$ cat config.mk
export PLATFORM = asap7
export DESIGN_NAME = micro_sequencer
export DESIGN_NICKNAME = d
export VERILOG_FILES = /design/src/rtl/useq_pkg.sv /design/src/rtl/useq_rom.sv /design/src/rtl/micro_sequencer.sv
export SDC_FILE = /design/constraint.sdc
export NUM_CORES = 1
export LEC_CHECK = 0
export ABC_AREA = 0
export BUFFER_PORTS_ARGS = -buffer_cell BUFx3_ASAP7_75t_R
export CAP_MARGIN = 20
export CORE_UTILIZATION = 50
export CORNER = TC
export DETAILED_ROUTE_END_ITERATION = 7
export PLACE_DENSITY = 0.78
export SLEW_MARGIN = 20
export SYNTH_ARGS = -nofsm -noshare
export SYNTH_HDL_FRONTEND = slang
export SYNTH_SLANG_ARGS = --single-unit
$ cat constraint.sdc
# times in ps, capacitances in fF
create_clock -name clk -period 497 [get_ports clk]
set_input_delay 99.4 -clock clk [delete_from_list [all_inputs] [get_ports clk]]
set_output_delay 99.4 -clock clk [all_outputs]
set_load 0.5 [all_outputs]
$ cat src/rtl/useq_pkg.sv
// useq_pkg: microinstruction format, seq/mem encodings and fixed addresses for micro_sequencer
package useq_pkg;
    localparam int MI_W      = 40;
    localparam int CWRD_LSB  = 11;
    localparam int CWRD_BITS = 29;
    localparam int ADDR_BITS = 6;
    typedef enum logic [2:0] {
        SEQ_JUMP, SEQ_NEXT, SEQ_DISPATCH, SEQ_BRZ, SEQ_BRNZ, SEQ_CALL, SEQ_RET, SEQ_HALT
    } seq_e;
    typedef enum logic [1:0] {MEM_NONE, MEM_RD, MEM_WR, MEM_ILL} mem_e;
    typedef struct packed {
        logic [CWRD_BITS-1:0] cwrd;
        seq_e                 seq;
        logic [ADDR_BITS-1:0] addr;
        mem_e                 mem;
    } mi_t;
    localparam mi_t NOP = '0;
    localparam logic [ADDR_BITS-1:0] ILLEGAL_DISPATCH = 6'h3F;
    localparam logic [ADDR_BITS-1:0] FETCH_ADDR       = 6'h00;
    function automatic mi_t mi(input seq_e s, input logic [ADDR_BITS-1:0] a, input mem_e m,
                               input logic [CWRD_BITS-1:0] c);
        return '{cwrd: c, seq: s, addr: a, mem: m};
    endfunction
endpackage

$ cat src/rtl/useq_rom.sv
// useq_rom: combinational 64x40 control store and 64x6 opcode dispatch table
module useq_rom
    import useq_pkg::*;
(
    input  logic [5:0]      uaddr_i,
    input  logic [5:0]      op_i,
    output logic [MI_W-1:0] mi_o,
    output logic [5:0]      disp_o
);
    always_comb begin
        case (uaddr_i)
            FETCH_ADDR: mi_o = mi(SEQ_NEXT,     6'h00, MEM_NONE, 29'h100);
            6'h01:      mi_o = mi(SEQ_DISPATCH, 6'h00, MEM_NONE, 29'h101);
            6'h05:      mi_o = mi(SEQ_BRZ,      6'h20, MEM_NONE, 29'h105);
            6'h06:      mi_o = mi(SEQ_JUMP,     6'h00, MEM_NONE, 29'h106);
            6'h08:      mi_o = mi(SEQ_CALL,     6'h30, MEM_NONE, 29'h108);
            6'h09:      mi_o = mi(SEQ_JUMP,     6'h00, MEM_NONE, 29'h109);
            6'h0C:      mi_o = mi(SEQ_BRNZ,     6'h22, MEM_NONE, 29'h10C);
            6'h0D:      mi_o = mi(SEQ_JUMP,     6'h00, MEM_NONE, 29'h10D);
            6'h10:      mi_o = mi(SEQ_NEXT,     6'h00, MEM_RD,   29'h110);
            6'h11:      mi_o = mi(SEQ_JUMP,     6'h00, MEM_WR,   29'h111);
            6'h18:      mi_o = mi(SEQ_HALT,     6'h00, MEM_NONE, 29'h118);
            6'h1C:      mi_o = mi(SEQ_NEXT,     6'h00, MEM_ILL,  29'h11C);
            6'h20:      mi_o = mi(SEQ_JUMP,     6'h00, MEM_NONE, 29'h120);
            6'h22:      mi_o = mi(SEQ_JUMP,     6'h00, MEM_NONE, 29'h122);
            6'h30:      mi_o = mi(SEQ_RET,      6'h00, MEM_NONE, 29'h130);
            6'h31:      mi_o = mi(SEQ_RET,      6'h00, MEM_NONE, 29'h131);
            6'h3E:      mi_o = mi(SEQ_NEXT,     6'h00, MEM_NONE, 29'h13E);
            6'h3F:      mi_o = mi(SEQ_NEXT,     6'h00, MEM_NONE, 29'h13F);
            default:    mi_o = NOP;
        endcase
    end
    always_comb begin
        case (op_i)
            6'h00:   disp_o = FETCH_ADDR;
            6'h01:   disp_o = 6'h10;
            6'h02:   disp_o = 6'h05;
            6'h03:   disp_o = 6'h3E;
            6'h04:   disp_o = 6'h08;
            6'h05:   disp_o = 6'h18;
            6'h06:   disp_o = 6'h1C;
            6'h07:   disp_o = 6'h31;
            6'h08:   disp_o = 6'h0C;
            default: disp_o = ILLEGAL_DISPATCH;
        endcase
    end
endmodule

$ cat src/rtl/micro_sequencer.sv
// micro_sequencer: microprogrammed control sequencer with opcode dispatch, cc branches and memory stalls
// `MICROSEQ_SUBROUTINE_EN adds a single-entry return register for CALL/RET; otherwise they halt as illegal.
module micro_sequencer
    import useq_pkg::*;
#(
    parameter int UADDR_W = 6,
    parameter int CWRD_W  = 29
) (
    input  logic               clk,
    input  logic               rst,
    input  logic [5:0]         ire_op,
    input  logic [3:0]         cc,
    input  logic               mem_rdy,
    output logic [CWRD_W-1:0]  cwrd,
    output logic               mem_req,
    output logic               mem_we,
    output logic [UADDR_W-1:0] upc,
    output logic               halt,
    output logic               illegal
);
    typedef enum logic [1:0] {S_RUN, S_WAIT, S_HALTED} state_e;
    state_e             state_q, state_d;
    mi_t                mir_q, mir_d;
    logic [UADDR_W-1:0] upc_q, upc_d, upc_inc, nxt;
    logic               ill_q, ill_d, bad, stop, stall, mem_op, unused_cc;
    logic [MI_W-1:0]    rom_mi;
    logic [5:0]         disp;
`ifdef MICROSEQ_SUBROUTINE_EN
    logic [UADDR_W-1:0] ret_q, ret_d;
`endif
    useq_rom u_rom (
        .uaddr_i(nxt),
        .op_i   (ire_op),
        .mi_o   (rom_mi),
        .disp_o (disp)
    );
    assign upc_inc   = upc_q + UADDR_W'(1);
    assign mem_op    = mir_q.mem == MEM_RD || mir_q.mem == MEM_WR;
    assign stall     = mem_op && !mem_rdy;
    assign halt      = state_q == S_HALTED;
    assign illegal   = ill_q;
    assign mem_req   = mem_op && !halt;
    assign mem_we    = mem_req && mir_q.mem == MEM_WR;
    assign upc       = upc_q;
    assign cwrd      = mir_q[CWRD_LSB +: CWRD_W];
    assign unused_cc = ^cc[3:1];
    always_comb begin
        nxt  = upc_inc;
        stop = 1'b0;
        bad  = mir_q.mem == MEM_ILL;
        case (mir_q.seq)
            SEQ_JUMP:     nxt = mir_q.addr;
            SEQ_DISPATCH: begin
                nxt = disp;
                bad = bad || disp == ILLEGAL_DISPATCH;
            end
            SEQ_BRZ:      nxt = cc[0] ? mir_q.addr : upc_inc;
            SEQ_BRNZ:     nxt = cc[0] ? upc_inc : mir_q.addr;
`ifdef MICROSEQ_SUBROUTINE_EN
            SEQ_CALL:     nxt = mir_q.addr;
            SEQ_RET:      nxt = ret_q;
`else
            SEQ_CALL, SEQ_RET: bad = 1'b1;
`endif
            SEQ_HALT:     stop = 1'b1;
            default:      nxt = upc_inc;
        endcase
    end
    always_comb begin
        state_d = state_q;
        mir_d   = mir_q;
        upc_d   = upc_q;
        ill_d   = ill_q;
`ifdef MICROSEQ_SUBROUTINE_EN
        ret_d   = ret_q;
`endif
        if (state_q != S_HALTED) begin
            if (stall) begin
                state_d = S_WAIT;
            end else if (bad || stop) begin
                state_d = S_HALTED;
                mir_d   = NOP;
                ill_d   = bad;
            end else begin
                state_d = S_RUN;
                upc_d   = nxt;
                mir_d   = rom_mi;
`ifdef MICROSEQ_SUBROUTINE_EN
                ret_d   = (mir_q.seq == SEQ_CALL) ? upc_inc : ret_q;
`endif
            end
        end
    end
    always_ff @(posedge clk) begin
        if (rst) begin
            state_q <= S_RUN;
            mir_q   <= NOP;
            upc_q   <= FETCH_ADDR;
            ill_q   <= 1'b0;
`ifdef MICROSEQ_SUBROUTINE_EN
            ret_q   <= '0;
`endif
        end else begin
            state_q <= state_d;
            mir_q   <= mir_d;
            upc_q   <= upc_d;
            ill_q   <= ill_d;
`ifdef MICROSEQ_SUBROUTINE_EN
            ret_q   <= ret_d;
`endif
        end
    end
endmodule

* After elaboration in Yosys (flattened, before gate mapping)
Memories as Yosys holds them, arrays and structs flattened.
Index checks and enable logic that the tools add are counted.
W data, S select, Z words.
** Storage, ports and cells
- Input port bits :: 13
- ROM bits :: 1056
- Register bits :: 49
- Memories :: 2
- Output and inout port bits :: 39
- Logic and storage cells :: 47
** Cells by class
- Muxes and demuxes :: 9
- Reduce and logical (&&, ||, !) cells :: 14
- Bitwise logic cells :: 2
- Add/sub/neg operators :: 1
- Eq/ne operators :: 12
** Memory list
- (name not given) :: words 64, width 15, rd ports 1, clocked after Yosys merged registers in 0, write ports 0, line useq_rom.sv:11 : case (uaddr_i)
- (name not given) :: words 16, width 6, rd ports 1, clocked after Yosys merged registers in 0, write ports 0, line useq_rom.sv:34 : case (op_i)
** Operators by type and width (count)
- $mux W40 :: 1
- $pmux W6 S4 :: 1
- $mux W6 :: 3
- $eq A3 B3 Y1 const B :: 4
- $add A6 B1 Y6 const B :: 1
- $eq A2 B2 Y1 const B :: 3
- $eq A3 B2 Y1 const B :: 2
- $eq A6 B6 Y1 const B :: 1
- $reduce_and A3 Y1 :: 2
- $mux W2 :: 2
- $logic_and A1 B1 Y1 :: 3
- $logic_not A3 Y1 :: 1
- $logic_or A1 B1 Y1 :: 3
- $eq A2 B1 Y1 const B :: 1
- $logic_not A1 Y1 :: 2
- $logic_not A2 Y1 :: 1
- $ne A2 B2 Y1 const B :: 1
- $not A1 Y1 :: 2
- $pmux W1 S2 :: 1
- $reduce_and A2 Y1 :: 1
- $reduce_or A2 Y1 :: 1
- $mux W1 :: 1

* Logic depth before layout (Yosys ltp)
Gate-level depths: netlist (run 1).
- Word-level depth :: 8
- Gate-level depth with buffers :: 10
- Mapped depth without buffers :: 8

* Cells and area by module
From an unflattened synthesis (run 1), not the netlist that was laid out.
** Unflattened totals
- Cells, all modules :: 400
- Area total of the unflattened synthesis :: 46.277 sq um
** By module, submodules not included
- micro_sequencer :: area an instance 36.144 sq um, seq. area each 14.288 sq um, cells an instance 287, times used 1
- useq_rom :: area an instance 10.133 sq um, seq. area each 0.000 sq um, cells an instance 113, times used 1

* Worst setup path after synthesis (run 1)
No wires, ideal clock.
- Path type :: input to register
- From :: input ire_op[1]
- To :: register mir_q[6] in the netlist's numbering
- Stages on the path :: 10
- Setup time :: 17.9 ps
- Arrival :: 361.7 ps
- Data required time :: 479.1 ps
- Path buffers :: 2
- Path slack :: 117.4 ps
- Path through :: BUFx3 -> AO21x1 -> AND2x2 -> OR4x1 -> AO221x1 -> BUFx4f -> NOR2x2 -> AND2x2 -> AND4x1 -> OA21x2
** Between the ends
- Cells in the longest elaborated chain, start to end :: 7
- Elaborated cells on any way between the ends :: 9
- Classes of those cells :: eq/ne (1); mux (4); reduce/logical (2); memory (2)
** RTL lines
- start, declared :: line micro_sequencer.sv:11 : input logic [5:0] ire_op,
- $mem_v2 Z16 W6 (*)
- $mux W6 (*) :: line useq_rom.sv:34
- branches (longest 4 deep; another with $mem_v2 Z64 W15)
- $mux W40 (*) :: line micro_sequencer.sv:80 : end else if (bad || stop) begin
- end signal, assigned :: line micro_sequencer.sv:105 : mir_q <= mir_d;
- end, declared :: line micro_sequencer.sv:23 : mi_t mir_q, mir_d;
Mark *: on every way between the ends.
A chain may end at the register's enable or synchronous reset.

* Final worst setup path (run 1)
- From :: register mir_q[9] in the netlist's numbering
- To :: register mir_q[10] in the netlist's numbering
** Between the ends
- Cells in the longest elaborated chain, start to end :: 5
- Elaborated cells on any way between the ends :: 14
- Classes of those cells :: eq/ne (6); mux (4); reduce/logical (3); memory (1)
** RTL lines (line)
- branches (longest 4 deep; another with $mem_v2 Z64 W15)
- $mux W40 (*) :: micro_sequencer.sv:80
Marked as above.

==> impl_summary.log, run 1 <==
INFO  metric synth_top_flop_cell = DFFHQNx1_ASAP7_75t_R
INFO  metric clock.fmax = between 2000 and 3000 MHz
INFO  metric ctsResizeCount = 0
INFO  metric nFillCells = roughly 330
INFO  metric number_of_maximum_capacitance_violations = 0
INFO  metric timing.critical_path.slowest_cell_delay = 70 ps
INFO  metric synthesis.area_per_instance = between 0.1 and 0.15 µm²
INFO  metric synth_fa_ha_area_frac = 0
INFO  metric worst-path-max-fanout = 10
INFO  metric insertion_delay_to_the_later_sink_of_the_worst_skew_pair = 51 ps
INFO  metric synth_warnings = 1
INFO  metric core_area = roughly 55 µm²
INFO  metric vdd.ir_drop.worst = 2810 µV
INFO  metric grt_setup_unrepaired = no
INFO  metric holdPathEnd = state_q[1]
INFO  metric regToRegSetupSlack = 116 ps
INFO  metric cts_root_buf = BUFx2_ASAP7_75t_R
INFO  metric gr-total-overflow = 0
INFO  metric highest_utilization_routing_layer_at_the_global_route_stage = M2
INFO  metric layout.area.seq = 7.00 µm²
INFO  metric final_min_period_over_clock_period = 0.766
INFO  metric floorplan.initialDensity = 0.521
INFO  metric timing.hold.worst.start = rst
INFO  metric combinational_family_with_the_most_area_after_synthesis = compound AO/OA/AOI/OAI gates
INFO  metric clock_path_buffers = 2
INFO  metric dieWidth = ~9.6 µm
INFO  metric post_synth_xor_area_fraction = 0.0399
INFO  metric critical_path_class = flop to flop
INFO  metric post-synth-top-count-cell = BUFx2_ASAP7_75t_R
INFO  metric totalWireLength = about 560 µm
INFO  metric multi_input_comb_area = around 17 µm²
INFO  metric worst_setup_hold_path_clk_slew = slightly above 40 ps
INFO  metric synth_seq_area_share = 0.245
INFO  metric power = 412 µW
INFO  metric postRouteAntennaNets = 0
INFO  metric cp.required = approximately 550 ps
INFO  metric num_io_pins = between 50 and 60
INFO  metric first_global_vias = approximately 2000
INFO  metric htree_num_levels = 1
INFO  metric global_route_wire_length_before_repair = around 890 µm
INFO  metric number_of_cells_traversed_by_the_worst_hold_path = 2
INFO  metric final.setup.tns = 0 ps
INFO  metric grt_usage = 0.0758
INFO  metric postSynthCellCount = between 200 and 300
INFO  metric detailedRoute.firstIterationViolations = 63
INFO  metric placement_cell_area = between 30 and 40 µm²
INFO  metric io_buffer_count = 26
INFO  metric r2r.worst_path.cells = 8
INFO  metric use_m3 = 0.137
INFO  metric timing.clock.skew = 4.18 ps
INFO  metric slew-limit-headroom = 0.522
INFO  metric setup_viol = 0
INFO  metric diodes = 0
INFO  metric gp_congestion = 0.499
INFO  metric synth_area = 28.5 µm²
INFO  metric die-height = 9.55 µm
INFO  metric synth_top_cell_area_share = 0.245
INFO  metric setup.worst_path.end_class = flop
INFO  metric kind_of_start_point_of_the_critical_path = flop
INFO  metric synth_top_cells_by_area = DFFHQNx1_ASAP7_75t_R 25%, BUFx2_ASAP7_75t_R 8.2%, AND2x2_ASAP7_75t_R 7.4%
INFO  metric cellLeakagePower = around 29 nW
INFO  metric synth_commonest_cells = 32 x BUFx2_ASAP7_75t_R, 28 x INVx1_ASAP7_75t_R, 24 x AND2x2_ASAP7_75t_R, 24 x DFFHQNx1_ASAP7_75t_R, 17 x OA21x2_ASAP7_75t_R
INFO  metric worst_r2r_startpoint = mir_q[9]
INFO  metric detailedPlacementHpwl = 419 µm
INFO  metric synth.ff_latch_count = 24
INFO  metric die_area = 91.2 µm²
INFO  metric worst-slew-pin-transition = approximately 150 ps
INFO  metric wl_per_cell = 1.75 µm
INFO  metric compound_cell_area_share_of_the_yosys_netlist = 0.306
INFO  metric worst_r2r_endpoint = mir_q[10]
INFO  metric final_net_count = ~280
INFO  metric dr.pass1.iters = 3
INFO  metric status = completed
INFO  metric synth_top_area_cell = DFFHQNx1_ASAP7_75t_R
INFO  metric simple_gate_portion_of_the_synthesized_area = 0.250
INFO  metric crit_path_top_delay_cell = DFFHQNx1_ASAP7_75t_R
INFO  metric core.rowCount = 27
INFO  metric cts_buffer_count = 3
INFO  metric tritoncts = done
INFO  metric timing.final.hold_violations = 0
INFO  metric route.detailed.drc = 0
INFO  metric timing_max_transition_violations_final = 0
INFO  metric share_of_post_route_cells_with_drive_strength_above_1 = 0.356
INFO  metric pin_count_of_the_biggest_net_entering_global_routing = 23
INFO  metric ys_async_sr_fraction = 0
INFO  metric non_filler_cell_area_final = about 30 µm²
INFO  metric minimum_clock_period_after_layout = about 380 ps
INFO  metric fin_worst_hold_slack = between 60 and 70 ps
INFO  metric m2_usage = 0.179
INFO  metric area_growth_syn_to_layout = 6.55%
INFO  metric hp-class = primary input to flop
INFO  metric postCtsSetupBuffers = 0
INFO  metric cts-hold-fix-buffers = 0
INFO  metric route.detailed.vias_per_inst = between 6 and 7
INFO  metric power_per_cell_area = 13600 nW/µm²
INFO  metric yosys.cell_types.count = 35
INFO  metric cts.sinks = 24
INFO  metric critical_path_arrival = 437 ps
INFO  metric cp_cell_sequence = INVx2 -> AND3x1 -> AND3x1 -> AOI221x1 -> AND2x2 -> OA211x2 -> OA21x2 -> OA21x2
INFO  metric use_m4 = 0.0243
INFO  metric dr_total_vias = ~2200
state kept, by name (all words and copies together) (netlist names):
name     cells
illegal      1
cwrd         7
state_q      2
mir_q        8
upc          6
worst max path at each step:
stage               cells past startpoint  slack (ps)      start         to
finish                                  8         116   mir_q[9]  mir_q[10]
global route                            8         108   mir_q[9]    cwrd[3]
CTS                                     8         121   mir_q[9]  mir_q[10]
detailed placement                      9          93  ire_op[1]   mir_q[6]
global placement                        9          94  ire_op[1]   mir_q[6]
floorplan                              10         117  ire_op[1]   mir_q[6]
routing by layer:
metal  vias up  routed length (µm)
M7           -                   0
M1         867                   -
M3         153                 252
M6           0                   0
M5           0                  26
M2        1153                 216
M4          28                  62
stage by stage:
step | setup slack (ps) | cells | util
4_1_cts | 121 | 318 | 0.555
2_1_floorplan | 117 | 274 | -
3_5_place_dp | 93.4 | 315 | 0.551
3_3_place_gp | 94.3 | 315 | 0.551
5_1_grt | 108 | 318 | 0.555
6_report | 116 | 318 | 0.555
final cells by class:
cell class / instances / share of cell area
clock buffer: 3 / 0.00720
tap: 54 / 0.0518
multi-input combinational: 159 / 0.559
tie: 22 / 0.0317
inverter: 29 / 0.0422
sequential: 24 / 0.230
timing repair buffer: 27 / 0.0777
layout by cell type, fill, tap and decap left out, types with 4 or more instances in the layout:
master	synthesis	routed
AOI21x1_ASAP7_75t_R	5	5
OA211x2_ASAP7_75t_R	5	5
AO22x1_ASAP7_75t_R	5	5
OR4x1_ASAP7_75t_R	6	6
TIELOx1_ASAP7_75t_R	1	22
NAND2x1_ASAP7_75t_R	4	4
AO32x1_ASAP7_75t_R	11	11
AND3x1_ASAP7_75t_R	14	14
OA21x2_ASAP7_75t_R	17	17
OR3x1_ASAP7_75t_R	11	11
NOR2x1_ASAP7_75t_R	5	5
INVx1_ASAP7_75t_R	28	28
OR2x2_ASAP7_75t_R	4	4
XNOR2x2_ASAP7_75t_R	5	5
BUFx3_ASAP7_75t_R	4	27
AND2x2_ASAP7_75t_R	24	24
AO21x1_ASAP7_75t_R	16	16
AO221x1_ASAP7_75t_R	4	4
DFFHQNx1_ASAP7_75t_R	24	24
worst max-delay path, delay by kind of cell (launching register included):
family / cells / cell delay (ps)
AO/OA/AOI/OAI: 4 / 136
flip-flops: 1 / 70
buffers and inverters: 1 / 20
AND/OR/NAND/NOR: 3 / 157
power by group:
part           internal (mW)  leakage, nW  switching, mW
clock network        0.00635        0.205         0.0178
logic                  0.141         23.3          0.146
registers             0.0879         5.31         0.0123
total                  0.236         28.8          0.176
cells by family (layout without fill, tap and decap cells):
logic type,Yosys count,in the layout
AO/OA/AOI/OAI,75,75
XOR/XNOR,7,7
buffers and inverters,69,59
flip-flops,24,24
other,1,22
AND/OR/NAND/NOR,77,77
(Power assumes the default switching activity.)
==> inputs of run 2 (changes only) <==
--- a/config.mk
+++ b/config.mk
@@ -5,13 +5,13 @@
 export SDC_FILE = /design/constraint.sdc
 export NUM_CORES = 1
 export LEC_CHECK = 0
-export ABC_AREA = 0
+export ABC_AREA = 1
 export BUFFER_PORTS_ARGS = -buffer_cell BUFx3_ASAP7_75t_R
 export CAP_MARGIN = 20
 export CORE_UTILIZATION = 50
 export CORNER = TC
 export DETAILED_ROUTE_END_ITERATION = 7
-export PLACE_DENSITY = 0.78
+export PLACE_DENSITY = 0.76
 export SLEW_MARGIN = 20
 export SYNTH_ARGS = -nofsm -noshare
 export SYNTH_HDL_FRONTEND = slang
==> constraint.sdc (replaced) <==
# times in ps, capacitances in fF
create_clock -name clk -period 370 [get_ports clk]
set_input_delay 74 -clock clk [delete_from_list [all_inputs] [get_ports clk]]
set_output_delay 74 -clock clk [all_outputs]
set_load 0.5 [all_outputs]
==> run 2 against run 1 <==
  * Global-route usage decreased by 0.094 points
  * Design area increased by 23%
  * Non-clock buffer count increased by 11
  * First-iteration DRC count decreased by 25%
  * Count of clock-buffer cells in the layout unchanged
  * Sequential cell count unchanged
  * Fmax increased by 8.1%
  * Setup slack got worse by 99 ps
  * Hold slack got worse by 14 ps
  * Critical endpoint is now mir_q[8]
  * Largest cell class unchanged
==> impl_summary.log, run 2 <==
INFO  metric postCtsSetupBuffers = 0
INFO  metric detailedPlacementHpwl = roughly 500 µm
INFO  metric mostFrequentLayoutCell = BUFx3_ASAP7_75t_R
INFO  metric regToRegSetupSlack = approximately 18 ps
INFO  metric cellLeakagePower = roughly 33 nW
INFO  metric area_growth_syn_to_layout = 10.2%
INFO  metric gp_congestion = roughly 0.54
INFO  metric critical_path_class = flop to flop
INFO  metric route.detailed.vias_per_inst = ~6.1
INFO  metric worst_setup_hold_path_clk_slew = 48 ps
INFO  metric route.detailed.drc = 0
INFO  metric tritoncts = done
INFO  metric vdd.ir_drop.worst = 4350 µV
INFO  metric postRouteAntennaNets = 0
INFO  metric hp-class = primary input to flop
INFO  metric pin_count_of_the_biggest_net_entering_global_routing = 19
INFO  metric totalWireLength = 594 µm
INFO  metric timing.hold.worst.start = rst
INFO  metric nFillCells = around 380
INFO  metric worst-path-max-fanout = 7
INFO  metric minimum_clock_period_after_layout = 352 ps
INFO  metric dr_total_vias = about 2400
INFO  metric synth_top_area_cell = DFFHQNx1_ASAP7_75t_R
INFO  metric power_per_cell_area = ~19000 nW/µm²
INFO  metric number_of_cells_traversed_by_the_worst_hold_path = 2
INFO  metric die-height = 10.2 µm
INFO  metric yosys.cell_types.count = 33
INFO  metric final_net_count = about 340
INFO  metric cp_cell_sequence = AND3x1 -> OAI21x1 -> OA21x2 -> OAI21x1 -> BUFx3 -> NAND3x1 -> INVx1 -> OAI21x1 -> AOI21x1
INFO  metric r2r.worst_path.cells = 9
INFO  metric slew-limit-headroom = 0.729
INFO  metric post-synth-top-count-cell = NAND2x1_ASAP7_75t_R
INFO  metric crit_path_top_delay_cell = DFFHQNx1_ASAP7_75t_R
INFO  metric synth_commonest_cells = 37 x NAND2x1_ASAP7_75t_R, 35 x INVx1_ASAP7_75t_R, 32 x BUFx2_ASAP7_75t_R
INFO  metric final.setup.tns = 0 ps
INFO  metric detailedRoute.firstIterationViolations = 47
INFO  metric cts.sinks = 24
INFO  metric worst_r2r_endpoint = mir_q[8]
INFO  metric ctsResizeCount = 0
INFO  metric most-common-layout-cells = 38 x BUFx3_ASAP7_75t_R, 37 x NAND2x1_ASAP7_75t_R, 35 x INVx1_ASAP7_75t_R, 31 x AOI21x1_ASAP7_75t_R, 29 x NOR2x1_ASAP7_75t_R
INFO  metric critical_path_most_common_cell = OAI21x1_ASAP7_75t_R
INFO  metric dieWidth = approximately 10 µm
INFO  metric timing.critical_path.slowest_cell_delay = 83 ps
INFO  metric cp.required = ~410 ps
INFO  metric cts_root_buf = BUFx2_ASAP7_75t_R
INFO  metric share_of_post_route_cells_with_drive_strength_above_1 = 0.277
INFO  metric synth_top_flop_cell = DFFHQNx1_ASAP7_75t_R
INFO  metric num_io_pins = 52
INFO  metric clock.fmax = about 2800 MHz
INFO  metric first_global_vias = between 2000 and 2500
INFO  metric worst-slew-pin-transition = approximately 87 ps
INFO  metric number_of_maximum_capacitance_violations = 0
INFO  metric final_core_util = 0.562
INFO  metric worst_r2r_startpoint = mir_q[10]
INFO  metric grt_setup_unrepaired = no
INFO  metric io_buffer_count = 26
INFO  metric synth_area = ~34 µm²
INFO  metric status = completed
INFO  metric critical_path_arrival = about 390 ps
INFO  metric insertion_delay_to_the_later_sink_of_the_worst_skew_pair = around 52 ps
INFO  metric largest_register_by_flop_count = mir_q
INFO  metric cts_buffer_count = 3
INFO  metric gr-total-overflow = 0
INFO  metric setup.worst_path.end_class = flop
INFO  metric timing.final.hold_violations = 0
INFO  metric core_area = about 66 µm²
INFO  metric wl_per_cell = between 1.5 and 2 µm
INFO  metric synth_top_cell_area_share = 0.206
INFO  metric synth.ff_latch_count = 24
INFO  metric clock_path_buffers = 2
INFO  metric synth_seq_area_share = 0.206
INFO  metric postSynthCellCount = a little over 300
INFO  metric final_min_period_over_clock_period = 0.952
INFO  metric cts-hold-fix-buffers = 0
INFO  metric grt_usage = 0.0748
INFO  metric diodes = 0
INFO  metric die_area = roughly 100 µm²
INFO  metric timing.clock.skew = about 6.4 ps
INFO  metric worstSetupStartpoint = mir_q[10]
INFO  metric htree_num_levels = 1
INFO  metric synth_warnings = 1
INFO  metric dr.pass1.iters = 2
INFO  metric global_route_wire_length_before_repair = ~1000 µm
INFO  metric kind_of_start_point_of_the_critical_path = flop
INFO  metric setup_viol = 0
INFO  metric largest_register_ff_count = 8
INFO  metric core.rowCount = 30
INFO  metric holdPathEnd = state_q[1]
INFO  metric synthesis.area_per_instance = between 0.1 and 0.15 µm²
INFO  metric floorplan.initialDensity = 0.510
INFO  metric synth_top_cells_by_area = DFFHQNx1_ASAP7_75t_R 21%, AOI21x1_ASAP7_75t_R 11%, NAND2x1_ASAP7_75t_R 9.5%
INFO  metric ys_async_sr_fraction = 0
INFO  metric timing_max_transition_violations_final = 0
==> run 2: cell types whose count changed after synthesis, sizes merged, moves of 8 or more <==
cell / delta
AOI21: +26
AO32: -11
AND2: -19
AND3: -10
NOR2: +30
INV: +17
OAI21: +24
AO21: -8
NAND2: +37
OR3: -9
NAND3: +9
==> run 2: layout make-up <==
cell class / instances / area (µm²) / share of cell area
inverter: 46 / 2.32 / 0.0620
tap: 60 / 1.75 / 0.0468
timing repair buffer: 38 / 3.32 / 0.0889
sequential: 24 / 7.00 / 0.187
clock inverter: 1 / 0.0729 / 0.00195
multi-input combinational: 195 / 21.7 / 0.582
tie: 22 / 0.962 / 0.0257
clock buffer: 3 / 0.219 / 0.00585
==> run 2: kinds of logic after synthesis <==
kind of cell,after synthesis,share of synthesized area
simple gates,107,0.336
buf+inv,83,0.152
compound gates,82,0.277
flops,24,0.206
xor+xnor,6,0.0284
other cells,1,0.00129
==> run 2: how the worst max path moves through the flow <==
| stage | endpoint | slack [ps] | cells past startpoint |
|---|---|---|---|
| floorplan | cwrd[0] | 45 | 11 |
| global placement | cwrd[2] | 16 | 12 |
| detailed placement | mir_q[8] | 14 | 12 |
| CTS | mir_q[8] | 20 | 9 |
| global route | mir_q[8] | 6 | 9 |
| finish | mir_q[8] | 18 | 9 |
==> run 2: where the power goes <==
part	internal (mW)	switching [mW]
Combinational	0.197	0.325
Clock	0.00963	0.0255
Sequential	0.120	0.0181
Total	0.327	0.369
==> run 2: through the flow <==
stage | std cells | setup slack [ps] | power [mW] | hold slack, ps | area (µm²)
2_1_floorplan | 324 | 45.1 | 0.585 | 67.3 | 34.8
3_3_place_gp | 385 | 16.1 | 0.662 | 69.5 | 37.1
3_5_place_dp | 385 | 13.6 | 0.666 | 70.0 | 37.1
4_1_cts | 389 | 19.7 | 0.699 | 46.9 | 37.4
5_1_grt | 389 | 6.35 | 0.728 | 47.7 | 37.4
6_report | 389 | 17.8 | 0.696 | 46.4 | 37.4
==> run 2: worst max-delay path: cells and delay by family (launching register included) <==
family | cells | cell delay, ps
buf+inv | 2 | 58
flops | 1 | 83
compound gates | 5 | 109
simple gates | 2 | 83
==> run 2: layer usage <==
layer / part of all wire / GRT usage / wire (µm) / vias to the layer above
M1: - / - / - / 964
M2: 0.39 / 0.172 / 233 / 1266
M3: 0.48 / 0.149 / 284 / 110
M4: 0.081 / 0.0188 / 48 / 31
M5: 0.045 / 0.0225 / 27 / 0
M6: 0 / 0 / 0 / 0
M7: 0 / 0 / 0 / -
==> inputs of run 3 (changes only) <==
--- a/config.mk
+++ b/config.mk
@@ -5,13 +5,12 @@
 export SDC_FILE = /design/constraint.sdc
 export NUM_CORES = 1
 export LEC_CHECK = 0
-export ABC_AREA = 1
 export BUFFER_PORTS_ARGS = -buffer_cell BUFx3_ASAP7_75t_R
 export CAP_MARGIN = 20
 export CORE_UTILIZATION = 50
 export CORNER = TC
 export DETAILED_ROUTE_END_ITERATION = 7
-export PLACE_DENSITY = 0.76
+export PLACE_DENSITY = 0.78
 export SLEW_MARGIN = 20
 export SYNTH_ARGS = -nofsm -noshare
 export SYNTH_HDL_FRONTEND = slang
==> run 3 against run 2 <==
  * Sequential share of layout area is 3.4 points higher
  * Register-to-register slack hardly changed
  * Critical path depth is 1 lower
  * Sequential cell count stayed put
  * Critical endpoint is now cwrd[1]
  * Largest cell class unchanged
==> impl_summary.log, run 3 (synthesis gave the netlist of run 1 again) <==
INFO  metric vdd.ir_drop.worst = 3440 µV
INFO  metric detailedRoute.firstIterationViolations = 34
INFO  metric wl_per_cell = 1.73 µm
INFO  metric die-height = around 9.6 µm
INFO  metric slew-limit-headroom = 0.570
INFO  metric cts_root_buf = BUFx2_ASAP7_75t_R
INFO  metric grt_usage = 0.0783
INFO  metric htree_num_levels = 1
INFO  metric setup.worst_path.end_class = flop
INFO  metric worst-slew-pin-transition = around 140 ps
INFO  metric multi_input_comb_area = around 17 µm²
INFO  metric setup_viol = 0
INFO  metric mostFrequentLayoutCell = BUFx3_ASAP7_75t_R
INFO  metric first_global_vias = 2111
INFO  metric clock.fmax = 2830 MHz
INFO  metric dr_total_vias = ~2200
INFO  metric core_area = roughly 55 µm²
INFO  metric timing.final.hold_violations = 0
INFO  metric gp_congestion = 0.499
INFO  metric final_net_count = around 300
INFO  metric timing_max_transition_violations_final = 0
INFO  metric worst_setup_hold_path_clk_slew = 41 ps
INFO  metric layout.area.seq = between 6 and 7 µm²
INFO  metric cpLargestDelayFamily = simple AND/OR/NAND/NOR gates
INFO  metric timing.critical_path.slowest_cell_delay = 65 ps
INFO  metric hp-class = primary input to flop
INFO  metric area_growth_syn_to_layout = 10.8%
INFO  metric die_area = between 90 and 100 µm²
INFO  metric detailedPlacementHpwl = 445 µm
INFO  metric cp.required = around 420 ps
INFO  metric critical_path_class = flop to flop
INFO  metric most-common-layout-cells = 41 x BUFx3_ASAP7_75t_R, 28 x INVx1_ASAP7_75t_R, 24 x AND2x2_ASAP7_75t_R, 24 x DFFHQNx1_ASAP7_75t_R, 22 x TIELOx1_ASAP7_75t_R
INFO  metric share_of_post_route_cells_with_drive_strength_above_1 = 0.388
INFO  metric r2r.worst_path.cells = 8
INFO  metric final_min_period_over_clock_period = 0.954
INFO  metric status = completed
INFO  metric regToRegSetupSlack = approximately 17 ps
INFO  metric worst_r2r_startpoint = upc[2]
INFO  metric route.detailed.vias_per_inst = 6.77
INFO  metric ctsResizeCount = 0
INFO  metric num_io_pins = 52
INFO  metric grt_setup_unrepaired = no
INFO  metric cts-hold-fix-buffers = 0
INFO  metric floorplan.initialDensity = 0.521
INFO  metric timing.hold.worst.start = rst
INFO  metric largest_register_ff_count = 8
INFO  metric worst_r2r_endpoint = cwrd[1]
INFO  metric gr-total-overflow = 0
INFO  metric crit_path_top_delay_cell = DFFHQNx1_ASAP7_75t_R
INFO  metric worstSetupStartpoint = upc[2]
INFO  metric critPathBufInv = 0
INFO  metric dr.pass1.iters = 4
INFO  metric cp_num_cells = 8
INFO  metric number_of_maximum_capacitance_violations = 0
INFO  metric cts_buffer_count = 3
INFO  metric timing.clock.skew = around 4.8 ps
INFO  metric diodes = 0
INFO  metric cellLeakagePower = approximately 31 nW
INFO  metric critical_path.endpoint = cwrd[1]
INFO  metric io_buffer_count = 26
INFO  metric pin_count_of_the_biggest_net_entering_global_routing = 22
INFO  metric tritoncts = done
INFO  metric clock_path_buffers = 2
INFO  metric final.setup.tns = 0 ps
INFO  metric route.detailed.drc = 0
INFO  metric worst-path-max-fanout = 12
INFO  metric totalWireLength = approximately 570 µm
INFO  metric cts.sinks = 24
INFO  metric core.rowCount = 27
INFO  metric power = about 580 µW
INFO  metric largest_register_by_flop_count = mir_q
INFO  metric insertion_delay_to_the_later_sink_of_the_worst_skew_pair = between 50 and 60 ps
INFO  metric critical_path_arrival = just over 400 ps
INFO  metric cp_cell_sequence = OR4x1 -> XNOR2x1 -> OA211x2 -> AO221x2 -> AND4x2 -> AND2x2 -> OR3x1 -> AO32x1
INFO  metric kind_of_start_point_of_the_critical_path = flop
INFO  metric power_per_cell_area = 18400 nW/µm²
INFO  metric postCtsSetupBuffers = 0
INFO  metric global_route_wire_length_before_repair = approximately 900 µm
INFO  metric dieWidth = 9.55 µm
INFO  metric nFillCells = around 340
INFO  metric postRouteAntennaNets = 0
INFO  metric minimum_clock_period_after_layout = roughly 350 ps
## run 3: area by class of cell
| class | instances | area share |
|---|---|---|
| clock buffers | 3 | 0.00692 |
| well taps | 54 | 0.0498 |
| flip-flops and latches | 24 | 0.221 |
| repair buffers | 41 | 0.113 |
| tie cells | 22 | 0.0304 |
| multi-input cells | 159 | 0.537 |
| inverters | 29 | 0.0406 |
## run 3: report_power, final
group          leakage [nW]  switching (mW)  internal (mW)  total (mW)
Combinational          25.6           0.205          0.213       0.419
Sequential             5.31          0.0138          0.118       0.132
Clock                 0.205          0.0233        0.00852      0.0318
## run 3: worst min-delay path by stage
stage                 endpoint  slack [ps]  depth (start not counted)
floorplan              cwrd[0]          61                          2
global placement       cwrd[0]          63                          2
detailed placement     cwrd[0]          64                          2
CTS                 state_q[1]          36                          2
global route            upc[5]          35                          2
finish              state_q[1]          36                          2
## run 3: per-layer routing
layer  global-route usage  routed length [µm]
M4                 0.0257                  63
M3                  0.151                 265
M2                  0.176                 217
M6                      0                   0
M7                      0                   0
M5                 0.0298                  26
## run 3: per-stage QoR
stage	cell area [µm²]	setup slack, ps	cells	hold WS, ps	utilization
2_1_floorplan	29.4	15.8	274	61.3	-
3_3_place_gp	31.4	9.80	329	63.1	0.574
3_5_place_dp	31.4	10.2	329	63.6	0.574
4_1_cts	31.6	18.5	332	36.4	0.578
5_1_grt	31.6	11.8	332	35.3	0.578
6_report	31.6	16.9	332	36.0	0.578
